File: config.mk
export PLATFORM = ihp-sg13g2
export DESIGN_NAME = multicycle_ctrl
export DESIGN_NICKNAME = d
export VERILOG_FILES = /design/src/rtl/multicycle_ctrl.sv
export SDC_FILE = /design/constraint.sdc
export NUM_CORES = 1
export LEC_CHECK = 0
export ABC_AREA = 1
export BUFFER_PORTS_ARGS = -buffer_cell sg13g2_buf_2
export CAP_MARGIN = 10
export CORE_AREA = 17 17 80 83
export DETAILED_ROUTE_END_ITERATION = 8
export DIE_AREA = 0 0 97 100
export PLACE_DENSITY = 0.49
export RECOVER_POWER = 25
export SLEW_MARGIN = 40
export SYNTH_ARGS = -nofsm -noshare
export SYNTH_HDL_FRONTEND = slang
export SYNTH_SLANG_ARGS = --single-unit
File: constraint.sdc
create_clock -name clk -period 1.16 [get_ports clk]
set_input_delay 0.058 -clock clk [delete_from_list [all_inputs] [get_ports clk]]
set_output_delay 0.058 -clock clk [all_outputs]
set_load 0.01 [all_outputs]
File: src/rtl/multicycle_ctrl.sv
// rtl/multicycle_ctrl.sv - multicycle main-control FSM producing datapath enables and aluop
//
// Purpose: sequences fetch/decode/execute/memory/writeback for the 5-bit-opcode CPU.
//   Outputs are decoded from the state register only. The exceptions are irwrite/pcwrite
//   in FETCH, which follow mem_ready, and pcwrite in BRANCH, which follows zero.
// Optional feature macro: MC_PERF_CNT_EN (adds COUNT_W parameter and instr_count output).
// Ports:
//   clk, reset          rising-edge clock, asynchronous active-high reset
//   op [OP_W-1:0]       opcode from instruction register, sampled in DECODE
//   zero                ALU zero flag (BRANCH)
//   mem_ready           memory handshake (FETCH, MEMREAD, MEMWRITE)
//   aluop [1:0]         00 add, 01 sub, 10 R-type, 11 immediate
//   alusrca [1:0]       00 PC, 01 oldPC, 10 regA
//   alusrcb [1:0]       00 regB, 01 imm, 10 const 1
//   resultsrc [1:0]     00 ALUOut, 01 memdata, 10 ALU result
//   adrsrc              0 PC, 1 ALUOut
//   irwrite, pcwrite, regwrite, memwrite   datapath strobes
//   state [3:0]         current state (debug)
//   instr_count         retired-instruction counter (MC_PERF_CNT_EN only)
module multicycle_ctrl #(
   parameter int OP_W = 5
`ifdef MC_PERF_CNT_EN
   , parameter int COUNT_W = 32
`endif
) (
   input  logic            clk,
   input  logic            reset,
   input  logic [OP_W-1:0] op,
   input  logic            zero,
   input  logic            mem_ready,
   output logic [1:0]      aluop,
   output logic [1:0]      alusrca,
   output logic [1:0]      alusrcb,
   output logic [1:0]      resultsrc,
   output logic            adrsrc,
   output logic            irwrite,
   output logic            pcwrite,
   output logic            regwrite,
   output logic            memwrite,
   output logic [3:0]      state
`ifdef MC_PERF_CNT_EN
   , output logic [COUNT_W-1:0] instr_count
`endif
);

   typedef enum logic [3:0] {
      S_FETCH    = 4'd0,
      S_DECODE   = 4'd1,
      S_MEMADR   = 4'd2,
      S_MEMREAD  = 4'd3,
      S_MEMWB    = 4'd4,
      S_MEMWRITE = 4'd5,
      S_EXECR    = 4'd6,
      S_EXECI    = 4'd7,
      S_ALUWB    = 4'd8,
      S_BRANCH   = 4'd9,
      S_JUMP     = 4'd10
   } state_t;

   state_t          state_q, state_d;
   logic [OP_W-1:0] op_q, op_d;

   always_ff @(posedge clk or posedge reset) begin
      if (reset) begin
         state_q <= S_FETCH;
         op_q    <= '0;
      end else begin
         state_q <= state_d;
         op_q    <= op_d;
      end
   end

   always_comb begin
      state_d   = state_q;
      op_d      = op_q;
      aluop     = 2'b00;
      alusrca   = 2'b00;
      alusrcb   = 2'b00;
      resultsrc = 2'b00;
      adrsrc    = 1'b0;
      irwrite   = 1'b0;
      pcwrite   = 1'b0;
      regwrite  = 1'b0;
      memwrite  = 1'b0;
      case (state_q)
         S_FETCH: begin
            alusrcb   = 2'b10;
            resultsrc = 2'b10;
            if (mem_ready) begin
               irwrite = 1'b1;
               pcwrite = 1'b1;
               state_d = S_DECODE;
            end
         end
         S_DECODE: begin
            // ALU precomputes oldPC + imm as the branch/jump target.
            alusrca = 2'b01;
            alusrcb = 2'b01;
            op_d    = op;
            if (op[4:3] == 2'b00)                        state_d = S_EXECR;
            else if (op == 5'b01000 || op == 5'b01001)   state_d = S_MEMADR;
            else if (op == 5'b01010)                     state_d = S_BRANCH;
            else if (op == 5'b01011)                     state_d = S_JUMP;
            else if (op[4:2] == 3'b011)                  state_d = S_EXECI;
            else                                         state_d = S_FETCH;
         end
         S_MEMADR: begin
            alusrca = 2'b10;
            alusrcb = 2'b01;
            // Only LW/SW reach MEMADR, so the latched opcode's LSB selects the branch.
            state_d = (op_q == 5'b01000) ? S_MEMREAD : S_MEMWRITE;
         end
         S_MEMREAD: begin
            adrsrc = 1'b1;
            if (mem_ready) state_d = S_MEMWB;
         end
         S_MEMWB: begin
            resultsrc = 2'b01;
            regwrite  = 1'b1;
            state_d   = S_FETCH;
         end
         S_MEMWRITE: begin
            adrsrc   = 1'b1;
            memwrite = 1'b1;
            if (mem_ready) state_d = S_FETCH;
         end
         S_EXECR: begin
            alusrca = 2'b10;
            aluop   = 2'b10;
            state_d = S_ALUWB;
         end
         S_EXECI: begin
            alusrca = 2'b10;
            alusrcb = 2'b01;
            aluop   = 2'b11;
            state_d = S_ALUWB;
         end
         S_ALUWB: begin
            regwrite = 1'b1;
            state_d  = S_FETCH;
         end
         S_BRANCH: begin
            alusrca = 2'b10;
            aluop   = 2'b01;
            pcwrite = zero;
            state_d = S_FETCH;
         end
         S_JUMP: begin
            alusrca   = 2'b01;
            alusrcb   = 2'b01;
            resultsrc = 2'b10;
            pcwrite   = 1'b1;
            state_d   = S_FETCH;
         end
         default: state_d = S_FETCH;
      endcase
   end

   assign state = state_q;

`ifdef MC_PERF_CNT_EN
   logic [COUNT_W-1:0] count_q, count_d;

   // An instruction retires whenever the FSM returns to FETCH from elsewhere.
   always_comb begin
      count_d = count_q;
      if (state_q != S_FETCH && state_d == S_FETCH)
         count_d = count_q + {{(COUNT_W-1){1'b0}}, 1'b1};
   end

   always_ff @(posedge clk or posedge reset) begin
      if (reset) count_q <= '0;
      else       count_q <= count_d;
   end

   assign instr_count = count_q;
`endif

endmodule
### Word-level counts from Yosys, hierarchy flattened

Cells that the tools add are included.

| storage, ports and cells | value |
|---|---|
| flip-flop bits (word level) | 9 |
| input port bits | 9 |
| output and inout bits | 17 |
| logic and storage cells | 52 |

| operators by class | value |
|---|---|
| equal/unequal tests | 19 |
| multiplexer cells | 20 |
| reductions and logical operators | 11 |

Operators by type and width:

| cell | count |
|---|---|
| $mux W4 | 7 |
| $eq A5 B4 Y1 const B | 5 |
| $pmux W4 S6 | 1 |
| $eq A4 B3 Y1 const B | 4 |
| $eq A4 B4 Y1 const B | 3 |
| $pmux W2 S2 | 3 |
| $reduce_or A2 Y1 | 5 |
| $eq A4 B2 Y1 const B | 2 |
| $reduce_or A4 Y1 | 2 |
| $mux W3 | 2 |
| $ne A2 B2 Y1 const B | 3 |
| $pmux W2 S3 | 1 |
| $mux W1 | 5 |
| $eq A4 B1 Y1 const B | 1 |
| $logic_not A4 Y1 | 1 |
| $eq A3 B2 Y1 const B | 1 |
| $pmux W1 S3 | 1 |
| $reduce_and A3 Y1 | 1 |
| $logic_not A2 Y1 | 1 |
| $logic_or A1 B1 Y1 | 1 |

### Logic depth before layout (Yosys ltp)

Gate-level depths: netlist of run 1.

| depth | value |
|---|---|
| word-level depth | 7 |
| mapped depth | 7 |
| mapped depth without buffers | 7 |

### Worst setup path before layout of run 1

Ideal clock, no wire load.

| path | value |
|---|---|
| path kind | register to register |
| from | register state_q[0] (netlist: state[0]) |
| to | register state_q[2] (netlist: state[2]) |
| setup time | 0.118 ns |
| data arrival time | 0.718 ns |
| required time | 1.042 ns |
| path slack | 0.324 ns |
| stages on the path, launching flop included | 7 |
| path buffers | 0 |
| period minus slack after synthesis | 0.836 ns |
| cells stage by stage | dfrbpq_1 nand2_2 nor2_2 nand3_1 nand3_1 nand2_1 nand2_1 |

| on the way | value |
|---|---|
| longest elaborated chain between the ends | 3 |
| elaborated cells between the ends (all ways) | 13 |
| those cells by class | eq/ne: 9; mux: 1; reduce/logical: 3 |

RTL lines:

| item | RTL line | source |
|---|---|---|
| from (decl) | 60 | `state_t state_q, state_d;` |
| from (signal assigned) | 68 | `state_q <= state_d;` |
| $eq A4 B3 Y1, or another cell as far along | 85 | `case (state_q)` |
| $reduce_or A2 Y1 (no line) or $ne A2 B2 Y1 (tied branches) | -- |  |
| $pmux W4 S6 or $reduce_and A3 Y1 (tied branches) | -- |  |

Several ways; a longest one is shown, not always the timed one.
A chain may end at the register's enable or synchronous reset.

### Worst setup path after layout of run 1

| path | value |
|---|---|
| from | register state_q[0] (netlist: state[0]) |
| to | output port alusrcb[0] |

| on the way | value |
|---|---|
| longest elaborated chain between the ends | 3 |
| elaborated cells between the ends (all ways) | 7 |
| those cells by class | eq/ne: 4; mux: 1; reduce/logical: 2 |

RTL lines:

| item | RTL line | source |
|---|---|---|
| $eq A4 B1 Y1, or another cell as far along | 85 |  |
| $reduce_or A4 Y1 (no line) | -- |  |
| $pmux W2 S2 (*) | 85 |  |
| to (decl) | 33 | `output logic [1:0] alusrcb,` |

Every way passes the cells marked *; elsewhere a longest branch is shown, timed or not.

==> flow_summary.ini, run 1 <==
[cts]
cts_tree = built
clk_pin_slew_worst_paths_ns = 0.06
ctsLongestPathBuffers = 2
cts.htree.levels = 1
ctsHoldBuffers = 0
cts_buffers = 3
root_buffer = buf_2
insertion_delay_ns = 0.16
cts_setup_buffers = 0
post_cts_resize_count = 0
clkSinkCount = 9

[routing]
via_count = 608
ant_nets = 0
wl_metal4_um = 19
vias_per_cell = 4.98
metal3_length_um = 984
metal2Wirelength_um = 1460
first_pass_iters = 4
drt_iter0_drc = 21
wire_per_inst_um = 20.2
drc = 0
wl_um = 2470

[critical_path]
critical_path.top_delay_family = simple AND/OR/NAND/NOR gates
cp_common_cell = nor2_1
end_kind = primary output
cp.required_ns = 1.10
slowest_delay_ns = 0.27
crit_type = reg2out
path_depth = 6
crit_arrival_ns = 0.94
cp-startpoint = state[0]
startpoint_type = flip-flop
rr_worst_depth = 4
rrSetupSlack_ns = 0.22
path_cells = inv_1 -> nand2_1 -> nor2_1 -> nor2_1 -> nand3_1 -> buf_2
worstPathMaxFanout = 8
r2r_end = op_q[0]
r2r_start = state[0]
endpoint = alusrcb[0]
crit_buf_inv = 2
crit_path_top_delay_cell = dfrbpq_1

[grt]
grt_overflow = 0
grt_pass1_vias = 651
track_usage_pct = 3.84
grt_max_degree = 9
antenna_found_initial = 0
grt_pass1_wl_um = 3870

[power_and_ir_drop]
power_switching_uw = 581
switching_share_pct = 37.3
vdd_drop_max_mv = 4.66
internal_power_uw = 977
p_comb_share_pct = 47.3
seqPwrFrac_pct = 44.6
clkPwrFrac_pct = 8.0
powerDensity_mw_per_mm2 = 1130
p_leak_uw = 0.150

[floorplanning]
core_mm2 = 0.00377
die-area_mm2 = 0.00970
io_pins = 26
die_w_um = 97
taps = 0
rows = 16
die_height_um = 100
start_util_pct = 29.2

[finish]
finalNetCount = 132
fill_cells = 276
areaGrowthSynthToFinish_pct = 25.2
drive_above_1_share_pct = 32.8
fin_area_mm2 = 0.00138
diodes = 0

[timing]
finalCritPeriodShare_pct = 86.4
fmax_mhz = 998
grt_setup_unrepaired = false
fin_setup_tns_ns = 0
fin_crit_ns = 1.00
slew_headroom_pct = 93.2
drv_fanout = 0
finalSetupViolCount = 0
worst_pin_slew_ns = 0.171
final-hold-violation-count = 0
finalMaxSlewViolations = 0
finalClockSkew_ns = 0.00111
worst_slack_ns = 0.158

[placement]
gp_congestion = 0.511
io_buffers = 25
hpwl_um = 2060
place_ws_ns = 0.232
placed_area_mm2 = 0.00134

[synthesis]
synth_cells = 91
ys_seq_area_share_pct = 40.0
yosys.area.top_type = dfrbpq_1
netlist.area_leader.share_pct = 40.0
synth_nets = 100
synth_area_leaders = dfrbpq_1, nor2_1, nand2_1, inv_1, nand3_1
syn_area_per_cell_um2 = 12.1
ys_seq_elements = 9
synth_area_mm2 = 0.00110
ys_warn_count = 1
yosysUniqueCellTypes = 16

[worst_hold_path]
min_path_type = in2reg

[outcome]
status = finished, final reports clean

[flow_run]
max_cap_violations = 0
## registers in the layout, summed over array words and instances, names as in the netlist
register and cells:
op_q 5, state 4
## final cells by class
type | count | area [um2] | share of cell area [%]
inverter | 20 | 123 | 8.95
multi-input combinational | 62 | 541 | 39.2
clock inverter | 1 | 5.44 | 0.395
timing repair buffer | 27 | 241 | 17.5
clock buffer | 3 | 27.2 | 1.97
sequential | 9 | 441 | 32.0
## Yosys cell counts (all sizes together)
cell type	count
inv	20
nor2	18
nand2	17
dfrbpq	9
nand3	9
a21oi	7
o21ai	4
nand2b	3
nor3	2
mux2	1
nor2b	1
## worst min path at each step
stage | from | endpoint | depth (start not counted)
finish | op[1] | op_q[1] | 3
floorplan | op[1] | op_q[1] | 2
CTS | op[1] | op_q[1] | 3
global placement | op[0] | op_q[0] | 2
detailed placement | op[1] | op_q[1] | 3
global route | op[1] | op_q[1] | 3
## power by group through the flow
stage,Clock [uW],Combinational [uW],Sequential [uW]
final,125,738,695
after global routing,145,852,708
after CTS,130,753,697
after detailed placement,0,744,706
after global placement,0,757,700
after floorplan,0,446,695
## metrics by stage
stage          power [uW]  std cells  utilization [%]  hold slack, ns
2_1_floorplan        1140         91                -           0.162
3_3_place_gp         1460        118             35.6           0.258
3_5_place_dp         1450        118             35.6           0.247
4_1_cts              1580        122             36.4          0.0781
5_1_grt              1710        122             36.5          0.0762
6_report             1560        122             36.5          0.0837
## kinds of logic (layout without fill, tap and decap cells)
logic type,count (synthesis),after routing,synth area share [%]
flip-flops,9,9,40.0
AO/OA/AOI/OAI,11,11,9.06
AND/OR/NAND/NOR,50,50,38.1
buffers and inverters,20,51,11.2
multiplexers,1,1,1.65
## metal layers
layer / vias up / part of all wire, % / track usage (%)
Metal5: - / 0 / 0
Metal4: 0 / 0.77 / 0
Metal3: 4 / 40 / 5.20
Metal2: 254 / 59 / 11.1
Metal1: 350 / - / -
## worst reg2reg max path: cells and delay by family (launching register included)
family | cells | stage delay, ns
flops | 1 | 0.27
simple gates | 2 | 0.25
mux | 1 | 0.16
buf+inv | 1 | 0.14
## cell usage in the layout (no fill, tap or decap), drive strengths merged
cell type,Yosys,final
buf,0,30
inv,20,21
nor2,18,18
nand2,17,17
nand3,9,9
dfrbpq,9,9
a21oi,7,7
o21ai,4,4
nand2b,3,3
nor3,2,2
nor2b,1,1
mux2,1,1
Note: power is estimated with default switching activity, not from simulation.
==> run 2, diff against run 1 <==
==> constraint.sdc (replaced) <==
create_clock -name clk -period 1.16 [get_ports clk]
set_input_delay 0.058 -clock clk [delete_from_list [all_inputs] [get_ports clk]]
set_output_delay 0.058 -clock clk [all_outputs]
set_load 0.005 [all_outputs]
==> flow_summary.ini, run 2 (synthesized netlist as in run 1, its figures left out) <==
[outcome]
status = finished, final reports clean

[power_and_ir_drop]
switching_share_pct = 35.3
clkPwrFrac_pct = 8.3
p_comb_share_pct = 45.5
internal_power_uw = 975
power_switching_uw = 533
vdd_drop_max_mv = 4.57
p_leak_uw = 0.150
seqPwrFrac_pct = 46.2
powerDensity_mw_per_mm2 = 1100
p_total_uw = 1510

[finish]
final-seq-area_um2 = 441
areaGrowthSynthToFinish_pct = 24.9
drive_above_1_share_pct = 32.0
fin_area_mm2 = 0.00138
fill_cells = 275
largest_reg_flops = 5
finalNetCount = 132
regMostFlops = op_q
diodes = 0
layout_common_cells = buf_2, inv_1, nor2_1
layout.cells.non_filler = 122
final_common_cell = buf_2
multiInputGateArea_um2 = 537

[critical_path]
worstPathMaxFanout = 4
r2r_end = op_q[0]
crit_arrival_ns = 0.94
cp-startpoint = state[2]
rr_worst_depth = 4
end_kind = primary output
crit_type = reg2out
startpoint_type = flip-flop
endpoint = alusrcb[0]
cp.required_ns = 1.10
rrSetupSlack_ns = 0.21
r2r_start = state[0]

[cts]
clk_pin_slew_worst_paths_ns = 0.06
insertion_delay_ns = 0.16
ctsHoldBuffers = 0
ctsLongestPathBuffers = 2
cts_buffers = 3
cts_tree = built
cts.htree.levels = 1
clkSinkCount = 9
root_buffer = buf_2
post_cts_resize_count = 0
cts_setup_buffers = 0

[worst_hold_path]
min_path_type = in2reg
hold_start = op[1]

[timing]
fin_setup_tns_ns = 0
finalCritPeriodShare_pct = 86.3
finalMaxSlewViolations = 0
slew_headroom_pct = 93.1
finalSetupViolCount = 0
timing.hold.ws_ns = 0.0838
finalClockSkew_ns = 0.00107
final-hold-violation-count = 0
fmax_mhz = 999
worst_pin_slew_ns = 0.174
drv_fanout = 0
grt_setup_unrepaired = false
fin_crit_ns = 1.00

[floorplanning]
die_height_um = 100
rows = 16
io_pins = 26
core_mm2 = 0.00377
taps = 0
die_w_um = 97
die-area_mm2 = 0.00970
start_util_pct = 29.2

[grt]
antenna_found_initial = 0
grt_pass1_vias = 651
grt_overflow = 0
grt_pass1_wl_um = 3870
grt_max_degree = 9
track_usage_pct = 3.84

[routing]
wl_um = 2460
ant_nets = 0
drc = 0
drt_iter0_drc = 27
via_count = 607
first_pass_iters = 3
vias_per_cell = 4.98
wire_per_inst_um = 20.1

[placement]
hpwl_um = 2060
dp_cells = 118
placed_area_mm2 = 0.00134
io_buffers = 25
gp_congestion = 0.511

[flow_run]
max_cap_violations = 0
run 2: through the flow:
stage	utilization, %	worst slack (ns)
6_report	36.4	0.159
5_1_grt	36.4	0.00749
4_1_cts	36.4	0.145
3_5_place_dp	35.6	0.232
3_3_place_gp	35.6	0.245
2_1_floorplan	-	0.344
run 2: cell type report:
cell class                 instances  area share (%)
clock buffer                       3            1.98
clock inverter                     1           0.396
inverter                          20            8.97
multi-input combinational         62            39.0
sequential                         9            32.1
timing repair buffer              27            17.5
run 2: how the worst min path moves through the flow:
stage,end,slack [ns],cells past startpoint
floorplan,op_q[1],0.16,2
global placement,op_q[0],0.26,2
detailed placement,op_q[1],0.25,3
CTS,op_q[1],0.08,3
global route,op_q[1],0.08,3
finish,op_q[1],0.08,3
run 2: power by group through the flow:
stage / registers (uW) / logic [uW] / clock network (uW)
5_1_grt: 708 / 801 / 145
2_1_floorplan: 686 / 409 / 0
4_1_cts: 697 / 706 / 130
3_3_place_gp: 700 / 710 / 0
6_report: 696 / 687 / 125
3_5_place_dp: 706 / 696 / 0
run 2: per-layer routing:
metal | global-route usage, % | routed length, um
Metal4 | 0 | 19
Metal2 | 11.1 | 1450
Metal3 | 5.20 | 984
Metal5 | 0 | 0
run 2: critical path, stage by stage (launching register included):
cell      delay (ns)
dfrbpq_1        0.24
inv_4           0.04
nor2_1          0.08
inv_1           0.08
nor2_1          0.12
nand2_1         0.09
nand3_1         0.05
buf_2           0.08
==> run 3, diff against run 2 <==
==> constraint.sdc (replaced) <==
create_clock -name clk -period 1.16 [get_ports clk]
set_input_delay 0.174 -clock clk [delete_from_list [all_inputs] [get_ports clk]]
set_output_delay 0.174 -clock clk [all_outputs]
set_load 0.005 [all_outputs]
==> flow_summary.ini, run 3 (synthesized netlist as in run 1, its figures left out) <==
[worst_hold_path]
min_path_type = in2reg
whs_path_depth = 3
hold_end = op_q[3]
hold_start = op[3]

[placement]
io_buffers = 25
placed_area_mm2 = 0.00134
dp_cells = 118
gp_congestion = 0.519
hpwl_um = 2070

[critical_path]
crit_arrival_ns = 0.86
r2r_start = state[0]
crit_path_top_delay_cell = dfrbpq_2
slowest_delay_ns = 0.23
crit_type = reg2out
rrSetupSlack_ns = 0.16
cp_common_cell = nor2_1
rr_worst_depth = 8
startpoint_type = flip-flop
cp-startpoint = state[1]
path_cells = nor2_1 -> nand2_2 -> nor2_1 -> nand2b_1 -> buf_2
end_kind = primary output
cp.required_ns = 0.99
r2r_end = state[2]
worstPathMaxFanout = 7

[cts]
insertion_delay_ns = 0.16
cts_tree = built
clkSinkCount = 9
ctsLongestPathBuffers = 2
cts_buffers = 3
cts.htree.levels = 1
clk_pin_slew_worst_paths_ns = 0.06
ctsHoldBuffers = 0
root_buffer = buf_2

[finish]
final-seq-area_um2 = 446
finalNetCount = 135
diodes = 0
final_common_cell = buf_2
layout.cells.non_filler = 125
areaGrowthSynthToFinish_pct = 28.5
fin_area_mm2 = 0.00142
largest_reg_flops = 5
drive_above_1_share_pct = 36.8
regMostFlops = op_q
multiInputGateArea_um2 = 548
layout_common_cells = buf_2, inv_1, nor2_1
fill_cells = 266

[grt]
grt_overflow = 0
grt_max_degree = 9
antenna_found_initial = 0
grt_pass1_vias = 647
grt_pass1_wl_um = 3860
track_usage_pct = 3.82

[outcome]
status = finished, final reports clean

[routing]
wire_per_inst_um = 19.8
wl_metal4_um = 27
ant_nets = 0
vias_per_cell = 4.86
metal2Wirelength_um = 1400
via_count = 608
wl_um = 2470
first_pass_iters = 4
metal3_length_um = 1040
drc = 0
drt_iter0_drc = 43

[timing]
final-hold-violation-count = 0
fin_setup_tns_ns = 0
worst_pin_slew_ns = 0.168
finalSetupViolCount = 0
fmax_mhz = 969
grt_setup_unrepaired = false
timing.hold.ws_ns = 0.195
slew_headroom_pct = 93.3
drv_fanout = 0
fin_crit_ns = 1.03
finalClockSkew_ns = 0.00126
finalCritPeriodShare_pct = 89.0
finalMaxSlewViolations = 0

[power_and_ir_drop]
p_leak_uw = 0.151
powerDensity_mw_per_mm2 = 1100
vdd_drop_max_mv = 6.00

[floorplanning]
core_mm2 = 0.00377
io_pins = 26
die_w_um = 97
die-area_mm2 = 0.00970
start_util_pct = 29.2
rows = 16
taps = 0
die_height_um = 100

[flow_run]
max_cap_violations = 0
[run 3: changes by cell type in the layout (fill, tap and decap cells not counted)]
cell / delta
nand2_1: -1
inv_1: -1
inv_2: +1
nand2_2: +1
nor2_2: +2
dfrbpq_1: -3
nor2_1: -2
dfrbpq_2: +3
buf_1: +3
[run 3: critical path: cells and delay by family (launching register included)]
family | cells | cell delay (ns)
buffers and inverters | 1 | 0.07
DFF | 1 | 0.23
and+or+nand+nor | 4 | 0.39
[run 3: timing repair]
action | CTS | global route
setup buffers | 0 | 3
gates resized for setup | 0 | 7
endpoints found under the setup margin | 0 | 5
[run 3: worst max path at each step]
stage | endpoint | slack (ns)
global route | alusrcb[0] | 0.006
detailed placement | pcwrite | 0.22
global placement | alusrcb[0] | 0.19
finish | pcwrite | 0.13
CTS | pcwrite | 0.03
floorplan | state[2] | 0.34
[run 3: cell type report]
cell class | count | area share (%)
multi-input cells | 62 | 38.7
flip-flops and latches | 9 | 31.5
clock buffers | 3 | 1.92
clock inverters | 1 | 0.385
repair buffers | 30 | 18.6
inverters | 20 | 8.85
[run 3: routing by layer]
metal   track usage (%)  share of wire [%]  vias to the layer above
Metal5                0                  0                        -
Metal4                0                1.1                        0
Metal3             6.04                 42                        8
Metal2             9.80                 57                      246
Metal1                -                  -                      354
[run 3: through the flow]
step,util (%),setup WS (ns),power [uW]
2_1_floorplan,-,0.344,1090
3_3_place_gp,35.6,0.194,1410
3_5_place_dp,35.6,0.224,1410
4_1_cts,36.4,0.0276,1530
5_1_grt,37.5,0.00584,1700
6_report,37.5,0.128,1560
[run 3: report_power, final]
group | internal [uW] | switching [uW]
Combinational | 331 | 406
Clock | 54.0 | 68.9
Sequential | 621 | 77.8
